**src/rtl/display_scan_controller.sv**
```systemverilog
`default_nettype none
// ============================================================================
// Module   : display_scan_controller
// Brief    : Scans four 4-bit digit codes onto one shared decoder with
//            active-low digit enables, frame-synchronous double buffering,
//            blanking of non-digit codes, leading-zero suppression and an
//            "Erro" override. Define DISPLAY_BLINK_EN to blink the error word.
// Revision : 1.0  initial release
// ============================================================================
module display_scan_controller #(
    parameter int SCAN_DIV     = 4,
    parameter int DEAD         = 1,
    parameter int BLINK_FRAMES = 2
) (
    input  logic        clock,
    input  logic        reset_n,
    input  logic [15:0] values,
    input  logic        load,
    input  logic        error,
    input  logic        lz_blank,
    output logic [3:0]  data,
    output logic [3:0]  digit_n,
    output logic        frame,
    output logic        pending
);

    localparam int            c_cnt_w    = $clog2(SCAN_DIV);
    localparam logic [c_cnt_w-1:0] c_cnt_last = c_cnt_w'(SCAN_DIV - 1);
    localparam logic [c_cnt_w-1:0] c_dead     = c_cnt_w'(DEAD);

    logic [c_cnt_w-1:0] r_cnt;
    logic [c_cnt_w-1:0] w_cnt_nx;
    logic [1:0]         r_idx;
    logic [1:0]         w_idx_nx;
    logic [15:0]        r_shadow;
    logic [15:0]        w_shadow_nx;
    logic [15:0]        r_pend_buf;
    logic [15:0]        w_pend_buf_nx;
    logic               r_err;
    logic               w_err_nx;
    logic               r_run;
    logic               w_pending_nx;
    logic               w_slot_end;
    logic               w_boundary;
    logic [3:0]         w_code;
    logic               w_code_sup;
    logic               w_lz_sup;
    logic               w_blank_frame;
    logic [3:0]         w_digit_n_nx;
    logic               w_frame_nx;

    // r_run holds the counters for one edge after reset so the first cycle
    // out of reset is presented as slot 0 / cnt 0 with a frame pulse.
    always_comb begin
        w_slot_end    = r_run && (r_cnt == c_cnt_last);
        w_boundary    = w_slot_end && (r_idx == 2'd3);
        w_cnt_nx      = r_cnt;
        w_idx_nx      = r_idx;
        if (w_slot_end) begin
            w_cnt_nx = '0;
            w_idx_nx = r_idx + 2'd1;
        end else if (r_run) begin
            w_cnt_nx = r_cnt + c_cnt_w'(1);
        end
        // The boundary uses the buffer as it was before any same-cycle load.
        w_shadow_nx   = (w_boundary && pending) ? r_pend_buf : r_shadow;
        w_err_nx      = w_boundary ? error : r_err;
        w_pend_buf_nx = load ? values : r_pend_buf;
        w_pending_nx  = load | (pending & ~w_boundary);
    end

`ifdef DISPLAY_BLINK_EN
    localparam int                   c_blink_w    = (BLINK_FRAMES > 1) ? $clog2(BLINK_FRAMES) : 1;
    localparam logic [c_blink_w-1:0] c_blink_last = c_blink_w'(BLINK_FRAMES - 1);

    logic [c_blink_w-1:0] r_blink_cnt;
    logic [c_blink_w-1:0] w_blink_cnt_nx;
    logic                 r_blink_off;
    logic                 w_blink_off_nx;

    // Held cleared while no error is latched, so the first error frame is lit.
    always_comb begin
        w_blink_cnt_nx = r_blink_cnt;
        w_blink_off_nx = r_blink_off;
        if (!w_err_nx) begin
            w_blink_cnt_nx = '0;
            w_blink_off_nx = 1'b0;
        end else if (w_boundary && r_err) begin
            if (r_blink_cnt == c_blink_last) begin
                w_blink_cnt_nx = '0;
                w_blink_off_nx = ~r_blink_off;
            end else begin
                w_blink_cnt_nx = r_blink_cnt + c_blink_w'(1);
            end
        end
    end

    always_ff @(posedge clock) begin
        if (!reset_n) begin
            r_blink_cnt <= '0;
            r_blink_off <= 1'b0;
        end else begin
            r_blink_cnt <= w_blink_cnt_nx;
            r_blink_off <= w_blink_off_nx;
        end
    end

    assign w_blank_frame = w_blink_off_nx;
`else
    assign w_blank_frame = 1'b0;
`endif

    // Outputs are computed from next-state values so the registered outputs
    // line up with the counters without an extra cycle of latency.
    always_comb begin
        w_code = w_shadow_nx[{w_idx_nx, 2'b00} +: 4];
        if (w_err_nx) begin
            case (w_idx_nx)
                2'd0:    w_code = 4'b1111;
                2'd1:    w_code = 4'b1110;
                2'd2:    w_code = 4'b1110;
                default: w_code = 4'b1100;
            endcase
        end
        w_code_sup = !w_err_nx &&
                     ((w_code == 4'b1010) || (w_code == 4'b1011) || (w_code == 4'b1101));
        case (w_idx_nx)
            2'd1:    w_lz_sup = (w_shadow_nx[15:4]  == 12'h000);
            2'd2:    w_lz_sup = (w_shadow_nx[15:8]  == 8'h00);
            2'd3:    w_lz_sup = (w_shadow_nx[15:12] == 4'h0);
            default: w_lz_sup = 1'b0;
        endcase
        w_lz_sup = w_lz_sup && lz_blank && !w_err_nx;
        if ((w_cnt_nx < c_dead) || w_code_sup || w_lz_sup || w_blank_frame) begin
            w_digit_n_nx = 4'b1111;
        end else begin
            w_digit_n_nx = ~(4'b0001 << w_idx_nx);
        end
        w_frame_nx = w_boundary || !r_run;
    end

    always_ff @(posedge clock) begin
        if (!reset_n) begin
            r_cnt      <= '0;
            r_idx      <= 2'd0;
            r_shadow   <= 16'h0000;
            r_pend_buf <= 16'h0000;
            r_err      <= 1'b0;
            r_run      <= 1'b0;
            pending    <= 1'b0;
            data       <= 4'b0000;
            digit_n    <= 4'b1111;
            frame      <= 1'b0;
        end else begin
            r_cnt      <= w_cnt_nx;
            r_idx      <= w_idx_nx;
            r_shadow   <= w_shadow_nx;
            r_pend_buf <= w_pend_buf_nx;
            r_err      <= w_err_nx;
            r_run      <= 1'b1;
            pending    <= w_pending_nx;
            data       <= w_code;
            digit_n    <= w_digit_n_nx;
            frame      <= w_frame_nx;
        end
    end

endmodule
`default_nettype wire

```
**config.mk**
```make
export PLATFORM = ihp-sg13g2
export DESIGN_NAME = display_scan_controller
export DESIGN_NICKNAME = d
export VERILOG_FILES = /design/src/rtl/display_scan_controller.sv
export SDC_FILE = /design/constraint.sdc
export NUM_CORES = 1
export LEC_CHECK = 0
export BUFFER_PORTS_ARGS = -buffer_cell sg13g2_buf_2
export CAP_MARGIN = 5
export CORE_ASPECT_RATIO = 0.75
export CORE_MARGIN = 22
export CORE_UTILIZATION = 57
export CTS_CLUSTER_SIZE = 8
export DETAILED_ROUTE_END_ITERATION = 7
export PLACE_DENSITY = 0.83
export SLEW_MARGIN = 20
export SYNTH_ARGS = -nofsm -noshare
export SYNTH_HDL_FRONTEND = slang
export SYNTH_SLANG_ARGS = --single-unit
```
**constraint.sdc**
```tcl
create_clock -name clock -period 1.71 [get_ports clock]
set_input_delay 0.0855 -clock clock [delete_from_list [all_inputs] [get_ports clock]]
set_output_delay 0.0855 -clock clock [all_outputs]
set_load 0.02 [all_outputs]
```
==> results_dict.tcl, run 1 <==
set metrics [dict create \
    drt_pass1_iterations 4 \
    synth_flop_cell "dfrbpq_1" \
    run_status "completed" \
    finalCritPeriodShare_pct 94.5 \
    slew_headroom_pct 88.9 \
    critPathSlowestCell "or2_1" \
    ys_seq_elements 48 \
    ys_seq_area_share_pct 55.2 \
    wirelength_metal2_um 3840 \
    drv_fanout 0 \
    intPower_mw 1.77 \
    drc 0 \
    p_leak_nw 149 \
    num_rows 19 \
    grt_pass1_vias 1898 \
    routed-wl-metal3_um 3370 \
    clock_path_buffers 2 \
    power_density_mw_per_mm2 409 \
    synthCells 237 \
    hold_class "input pin to flop" \
    grt_max_degree 9 \
    cp_num_buf_inv 1 \
    cp.required_ps 1810 \
    cts-buffers-inserted 9 \
    cts_tree "built" \
    muxShareOfSynthArea_pct 8.13 \
    cp_data_arrival_time_ps 1710 \
    seq_power_share_pct 74.6 \
    period_minus_slack_ps 1620 \
    coreArea_mm2 0.00714 \
    path_cells "buf_1, nand4_1, or2_1, mux2_2, a221oi_1, nand2b_2, nand4_1" \
    port_buffers 30 \
    layout.cells.non_filler 337 \
    drive_above_1_share_pct 13.1 \
    routedWlPerCell_um 22.1 \
    drt_iter0_drc 67 \
    wl_metal4_um 230 \
    p_clk_share_pct 20.5 \
    slowest_delay_ps 240 \
    path_max_fanout 6 \
    nets 360 \
    cp-start-kind "flop" \
    top_layer "Metal5" \
    yosys.area_share.simple_pct 22.4 \
    yosysUniqueCellTypes 29 \
    die_x_um 144 \
    critical-path-top-delay-family "simple AND/OR/NAND/NOR gates" \
    grt_antenna_before_repair 0 \
    endpoint_kind "flop" \
    critPathKind "flop to flop" \
    finClkSkew_ps 3.48 \
    num_vias 1832 \
    ant_nets 0 \
    setup_viol 0 \
    vias_per_cell 5.44 \
    wl_um 7440 \
    utilization_pct 71.3 \
    fmax_mhz 619 \
    tightest_slew_ps 278 \
    cts_num_sinks 48 \
    syn2layout_area_growth_pct 19.4 \
    grt_usage_pct 6.43 \
    grt_overflow_total 0 \
    synth_compound_area_share_pct 9.32 \
    io_pins 31 \
    tapCellCount 0 \
    n_fill_cell 344 \
    switching_share_pct 14.7 \
    cp_common_cell "nand4_1" \
    dieArea_mm2 0.0171 \
    yosys_warnings 1 \
    dp.cells 322 \
    synth_comb_area_leader "simple AND/OR/NAND/NOR gates" \
    setup-tns-final_ps 0 \
    place_congestion 0.493 \
    die_y_um 119 \
    hpwl_um 5720 \
    synth_area_per_cell_um2 18.0 \
    maxSlewViolCount 0 \
    clkTransAtPathRegs_ps 50 \
    hold_viol 0 \
    clk_latency_ps 240 \
    holdWs_ps 20.7 \
    n_antenna_cell 0 \
    grt_pass1_wl_um 11900 \
    initial_core_util_pct 59.7 \
    synth_area_mm2 0.00426 \
    p_comb_share_pct 4.8 \
    irDropWorstVdd_mv 4.14 \
    power_switching_mw 0.305 \
    max_cap_violations 0 \
    root_buffer "buf_4" \
    htree_levels 3 \
    synth_xor_xnor_area_share_pct 1.36 \
]
==> cells in the mapped netlist, drive strengths merged, types with 2 or more instances <==
master  count  area (um2)
and2       20         181
a22oi       2        21.7
nand2b     26         241
or2         2        18.1
a21oi      29         263
dfrbpq     48        2350
buf        12         127
xnor2       3        43.5
nor4        3        32.7
and4        2        29.0
nor2b       2        18.1
nand4       4        43.5
nor2       11        79.8
a221oi      4        58.1
nand2      28         203
inv         4        21.8
o21ai       6        54.4
nor3        3        34.5
nand3       5        45.4
mux2       19         347
==> power by group through the flow <==
stage | Clock [mW] | Combinational (mW) | Sequential, mW
after floorplan | 0 | 0.0526 | 1.57
after detailed placement | 0 | 0.0941 | 1.57
after global placement | 0 | 0.0927 | 1.57
after global routing | 0.480 | 0.112 | 1.55
after CTS | 0.439 | 0.0959 | 1.55
final | 0.427 | 0.100 | 1.55
==> final cells by class <==
cell class / count / area (um2) / share of cell area [%]
Sequential cell: 48 / 2350 / 46.2
Multi-Input combinational cell: 172 / 1750 / 34.5
Timing Repair Buffer: 56 / 481 / 9.45
Tie cell: 48 / 348 / 6.85
Clock buffer: 9 / 131 / 2.57
Inverter: 4 / 21.8 / 0.428
==> path summary, 6_finish.rpt <==
path | slack, ps | end | depth (start not counted) | from
max | 90 | digit_n[3] | 7 | r_run
min | 20 | r_pend_buf[7] | 3 | values[7]
min reg2reg | 300 | r_shadow[4] | 2 | r_pend_buf[4]
max reg2reg | 90 | digit_n[3] | 7 | r_run
==> flip-flops by register name, summed over array words and instances (netlist names) <==
name        cells
r_idx           2
r_run           1
r_shadow       16
digit_n         4
r_cnt           2
frame           1
data            4
r_err           1
r_pend_buf     16
pending         1
==> what timing repair did <==
item                                    4_1_cts  5_1_grt
hold buffers                                  1        1
setup buffers                                 0        4
hold endpoints to repair                      1        1
endpoints found under the setup margin        0        3
resized for setup                             0        0
==> placed cells by master, fill, tap and decap left out, types with 11 or more instances in the layout <==
cell and instances:
a21oi_1 29, and2_1 20, buf_1 23, buf_2 31
dfrbpq_1 48, mux2_1 18, nand2_1 28, nand2b_1 25
nor2_1 11, tiehi 48
==> metal layers <==
| metal | GRT usage, % | up-vias |
|---|---|---|
| Metal2 | 16.1 | 788 |
| Metal3 | 10.3 | 44 |
| Metal4 | 0 | 2 |
| Metal1 | - | 998 |
| Metal5 | 0 | - |
==> worst register-to-register path: stages, from the launching register on <==
cell	delay (ps)
dfrbpq_1	190
buf_1	140
nand4_1	220
or2_1	240
mux2_2	200
a221oi_1	210
nand2b_2	160
nand4_1	110
==> cell families (layout without fill, tap and decap cells) <==
kind of cell,after synthesis,count (layout)
mux,19,19
flops,48,48
xor+xnor,4,4
compound gates,41,41
buf+inv,16,69
other cells,1,48
simple gates,108,108
==> stage by stage <==
step                      cell area [um2]  worst slack [ps]  total power [mW]
after floorplan                      4600               224              1.62
after global placement               4900               220              1.66
after detailed placement             4900               142              1.66
after CTS                            5040               128              2.09
after global routing                 5090             -1.34              2.14
final                                5090              93.2              2.08
Power figures use the tool's default switching activity.
==> run 2: changes to the inputs <==
Settings changed: PLACE_DENSITY 0.83 to 0.82.
==> run 2 against run 1 <==
  * Clock power is essentially flat
  * Flip-flop and latch count unchanged
  * Combinational power decreased by 4%
  * Highest routed layer unchanged
  * Count of clock-buffer cells in the layout stayed put
  * Core utilization down 0.31 points
  * Critical endpoint unchanged
  * Sequential share of layout area is 0.20 points higher
  * Routed wire length rose by 0.13%
  * Critical path depth decreased by 1
  * Die area unchanged
  * Cell count shrank 1.5%
  * Sequential power is essentially flat
==> results_dict.tcl, run 2 (synthesis results as in run 1) <==
set metrics [dict create \
    drt_pass1_iterations 4 \
    tightest_slew_ps 277 \
    grt_antenna_before_repair 0 \
    ant_nets 0 \
    wirelength_metal2_um 3930 \
    drt_iter0_drc 119 \
    n_antenna_cell 0 \
    initial_core_util_pct 59.7 \
    intPower_mw 1.77 \
    num_rows 19 \
    cp-start-kind "flop" \
    grt_setup_unrepaired "no" \
    finalCritPeriodShare_pct 91.7 \
    finClkSkew_ps 5.17 \
    drc 0 \
    hpwl_um 5870 \
    die_x_um 144 \
    fmax_mhz 638 \
    maxSlewViolCount 0 \
    holdWs_ps 19.6 \
    p_comb_share_pct 4.6 \
    wl_um 7450 \
    grt_max_degree 9 \
    clk_latency_ps 240 \
    syn2layout_area_growth_pct 18.9 \
    root_buffer "buf_4" \
    hold_viol 0 \
    ctsResizeCount 0 \
    irDropWorstVdd_mv 3.69 \
    power.total_mw 2.08 \
    dieArea_mm2 0.0171 \
    p_clk_share_pct 20.5 \
    critPathKind "flop to flop" \
    grt_pass1_wl_um 11600 \
    p_leak_nw 152 \
    period_minus_slack_ps 1570 \
    place_congestion 0.498 \
    routed-wl-metal3_um 3330 \
    endpoint_kind "flop" \
    max_cap_violations 0 \
    io_pins 31 \
    routedWlPerCell_um 22.4 \
    clkTransAtPathRegs_ps 50 \
    setup_viol 0 \
    cp_data_arrival_time_ps 1660 \
    grt_overflow_total 0 \
    num_vias 1798 \
    die_y_um 119 \
    hold_class "input pin to flop" \
    switching_share_pct 14.6 \
    run_status "completed" \
    top_regs "r_pend_buf: 16 flops, r_shadow: 16 flops" \
    cts_num_sinks 48 \
    grt_usage_pct 6.32 \
    power_density_mw_per_mm2 410 \
    power_switching_mw 0.303 \
    slew_headroom_pct 89.0 \
    htree_levels 3 \
    wl_metal4_um 166 \
    coreArea_mm2 0.00714 \
    tapCellCount 0 \
    n_fill_cell 340 \
    cts-buffers-inserted 9 \
    vias_per_cell 5.42 \
    grt_pass1_vias 1887 \
    clock_path_buffers 2 \
    path_max_fanout 7 \
    drive_above_1_share_pct 13.3 \
    critPathSlowestCell "dfrbpq_1" \
    path_cells "and3_2, xnor2_1, nand2_1, a221oi_1, nand2b_2, nand4_1" \
    final_cell_mix "dfrbpq_1, tiehi, buf_2" \
    seq_power_share_pct 74.9 \
    cp.required_ps 1810 \
    post_dp_cell_area_mm2 0.00487 \
    nets 355 \
    fin_area_mm2 0.00507 \
    slowest_delay_ps 260 \
    setup-tns-final_ps 0 \
    drv_fanout 0 \
    utilization_pct 71.0 \
    cts_tree "built" \
    port_buffers 30 \
]
==> run 2: layout make-up <==
type                    count  area, um2  share of cell area (%)
multi-input cells         172       1750                    34.6
flip-flops and latches     48       2350                    46.4
repair buffers             51        459                    9.06
tie cells                  48        348                    6.88
clock buffers               9        131                    2.58
inverters                   4       21.8                   0.430
==> run 2: worst paths after layout <==
kind,from,to,slack [ps],cells after the start
max,r_run,digit_n[3],140,6
min,values[14],r_pend_buf[14],20,3
max reg2reg,r_run,digit_n[3],140,6
min reg2reg,r_pend_buf[4],r_shadow[4],290,2
==> run 2: per-stage QoR <==
step	instances	setup slack, ps
floorplan	284	224
finish	332	142
CTS	328	101
detailed placement	319	121
global placement	319	234
global route	332	37.3
==> run 2: power by group through the flow <==
stage          sequential, mW  clock (mW)  combinational [mW]
3_5_place_dp             1.57           0              0.0912
2_1_floorplan            1.57           0              0.0526
5_1_grt                  1.55       0.475               0.107
6_report                 1.55       0.426              0.0958
4_1_cts                  1.55       0.433              0.0916
3_3_place_gp             1.57           0              0.0886
==> run 2: worst max-delay path: cells and delay by family (launching register included) <==
| kind | cells | cell delay, ps |
|---|---|---|
| compound gates | 1 | 260 |
| flops | 1 | 260 |
| xor+xnor | 1 | 250 |
| simple gates | 4 | 670 |
==> run 2: metal layers <==
metal | global-route usage [%] | share of wire [%]
Metal5 | 0 | 0.40
Metal4 | 0.219 | 2.2
Metal3 | 10.2 | 45
Metal2 | 15.4 | 53
==> run 2: what timing repair did <==
item / CTS / global route
setup endpoints to repair: 0 / 3
hold endpoints to repair: 0 / 2
setup buffers: 0 / 2
hold buffers: 0 / 2
==> run 3: changes to the inputs <==
Settings changed: MAX_ROUTING_LAYER set to Metal4.
==> run 3 against run 2 <==
  * Final area is the same
  * Register-to-register slack is essentially flat
  * Largest power group unchanged
  * Maximum frequency shrank 0.46%
  * Flip-flop and latch count is the same
  * First-iteration DRC count shrank 6.7%
  * Total power is essentially flat
  * Worst setup slack lost 7.2 ps
  * Count of clock-buffer cells in the layout is the same
  * Global-route usage grew 2.4 points
  * Critical endpoint unchanged
  * Die area is the same
==> results_dict.tcl, run 3 (synthesis results as in run 1) <==
set metrics [dict create \
    clock_path_buffers 2 \
    dieArea_mm2 0.0171 \
    ant_nets 0 \
    n_fill_cell 340 \
    final_cell_mix "dfrbpq_1, tiehi, buf_2" \
    rr_worst_depth 6 \
    cp.required_ps 1810 \
    critPathKind "flop to flop" \
    p_comb_share_pct 4.6 \
    irDropWorstVdd_mv 3.69 \
    coreArea_mm2 0.00714 \
    tightest_slew_ps 276 \
    place_congestion 0.614 \
    grt_overflow_total 0 \
    holdPathStages 3 \
    io_pins 31 \
    endpoint_kind "flop" \
    initial_core_util_pct 59.7 \
    path_cells "and3_2, xnor2_1, nand2_1, a221oi_1, nand2b_2, nand4_1" \
    hpwl_um 5870 \
    num_vias 1827 \
    cts-buffers-inserted 9 \
    grt_usage_pct 8.75 \
    finalCritPeriodShare_pct 92.1 \
    grt_antenna_before_repair 0 \
    cp-start-kind "flop" \
    slowest_delay_ps 260 \
    ctsResizeCount 0 \
    power.total_mw 2.07 \
    seq_power_share_pct 74.9 \
    drv_fanout 0 \
    holdWs_ps 18.8 \
    slew_headroom_pct 89.0 \
    drc 0 \
    maxSlewViolCount 0 \
    layout.cells.non_filler 332 \
    die_y_um 119 \
    path_max_fanout 7 \
    vias_per_cell 5.50 \
    tapCellCount 0 \
    top_regs "r_pend_buf: 16 flops, r_shadow: 16 flops" \
    grt_pass1_vias 1889 \
    setup_viol 0 \
    hold_class "input pin to flop" \
    post_dp_cell_area_mm2 0.00487 \
    cp_data_arrival_time_ps 1670 \
    cts_tree "built" \
    nets 355 \
    setup-tns-final_ps 0 \
    routedWlPerCell_um 22.5 \
    htree_levels 3 \
    n_antenna_cell 0 \
    hold_viol 0 \
    dp.cells 319 \
    power_switching_mw 0.303 \
    drive_above_1_share_pct 13.3 \
    switching_share_pct 14.6 \
    port_buffers 30 \
    clk_latency_ps 240 \
    seqCellArea_mm2 0.00235 \
    intPower_mw 1.77 \
    setup_slack_ps 135 \
    max_cap_violations 0 \
    wl_um 7470 \
    drt_pass1_iterations 4 \
    syn2layout_area_growth_pct 18.9 \
    die_x_um 144 \
    finClkSkew_ps 5.67 \
    period_minus_slack_ps 1570 \
    critPathSlowestCell "dfrbpq_1" \
    p_clk_share_pct 20.5 \
    cts_num_sinks 48 \
    place_ws_ps 121 \
    root_buffer "buf_4" \
    num_rows 19 \
    multi_input_comb_area_mm2 0.00175 \
    grt_pass1_wl_um 11700 \
    fmax_mhz 635 \
    run_status "completed" \
    clkTransAtPathRegs_ps 50 \
    grt_max_degree 9 \
    drt_iter0_drc 111 \
    utilization_pct 71.0 \
    grt_setup_unrepaired "no" \
    p_leak_nw 152 \
    fin_area_mm2 0.00507 \
    power_density_mw_per_mm2 410 \
]
[run 3: cell counts in the layout (fill, tap and decap cells not counted)]
Identical to the previous run, type by type.
[run 3: path summary, 6_finish.rpt]
path	to	from	slack (ps)
min	r_pend_buf[14]	values[14]	20
max reg2reg	digit_n[3]	r_run	140
min reg2reg	r_shadow[4]	r_pend_buf[4]	290
max	digit_n[3]	r_run	140
[run 3: what timing repair did]
action	in CTS	in global routing
endpoints found under the hold margin	0	2
hold buffers	0	2
setup endpoints to repair	0	3
setup buffers	0	2
[run 3: metal layers]
layer | track usage (%) | share of wire [%] | wire length (um)
Metal5 | - | 0 | 0
Metal4 | 0.192 | 2.7 | 205
Metal3 | 10.2 | 45 | 3360
Metal2 | 15.4 | 52 | 3910
[run 3: layout make-up]
class                      instances  share of cell area (%)
multi-input combinational        172                    34.6
tie                               48                    6.88
clock buffer                       9                    2.58
timing repair buffer              51                    9.06
sequential                        48                    46.4
inverter                           4                   0.430
[run 3: critical path: cells and delay by family (launching register included)]
kind	cells	cell delay, ps
XOR/XNOR	1	250
AO/OA/AOI/OAI	1	260
flip-flops	1	260
AND/OR/NAND/NOR	4	670
[run 3: power groups by stage]
stage	logic (mW)	clock network [mW]	registers (mW)
CTS	0.0916	0.433	1.55
floorplan	0.0526	0	1.57
finish	0.0957	0.425	1.55
global placement	0.0886	0	1.57
global route	0.107	0.475	1.55
detailed placement	0.0912	0	1.57
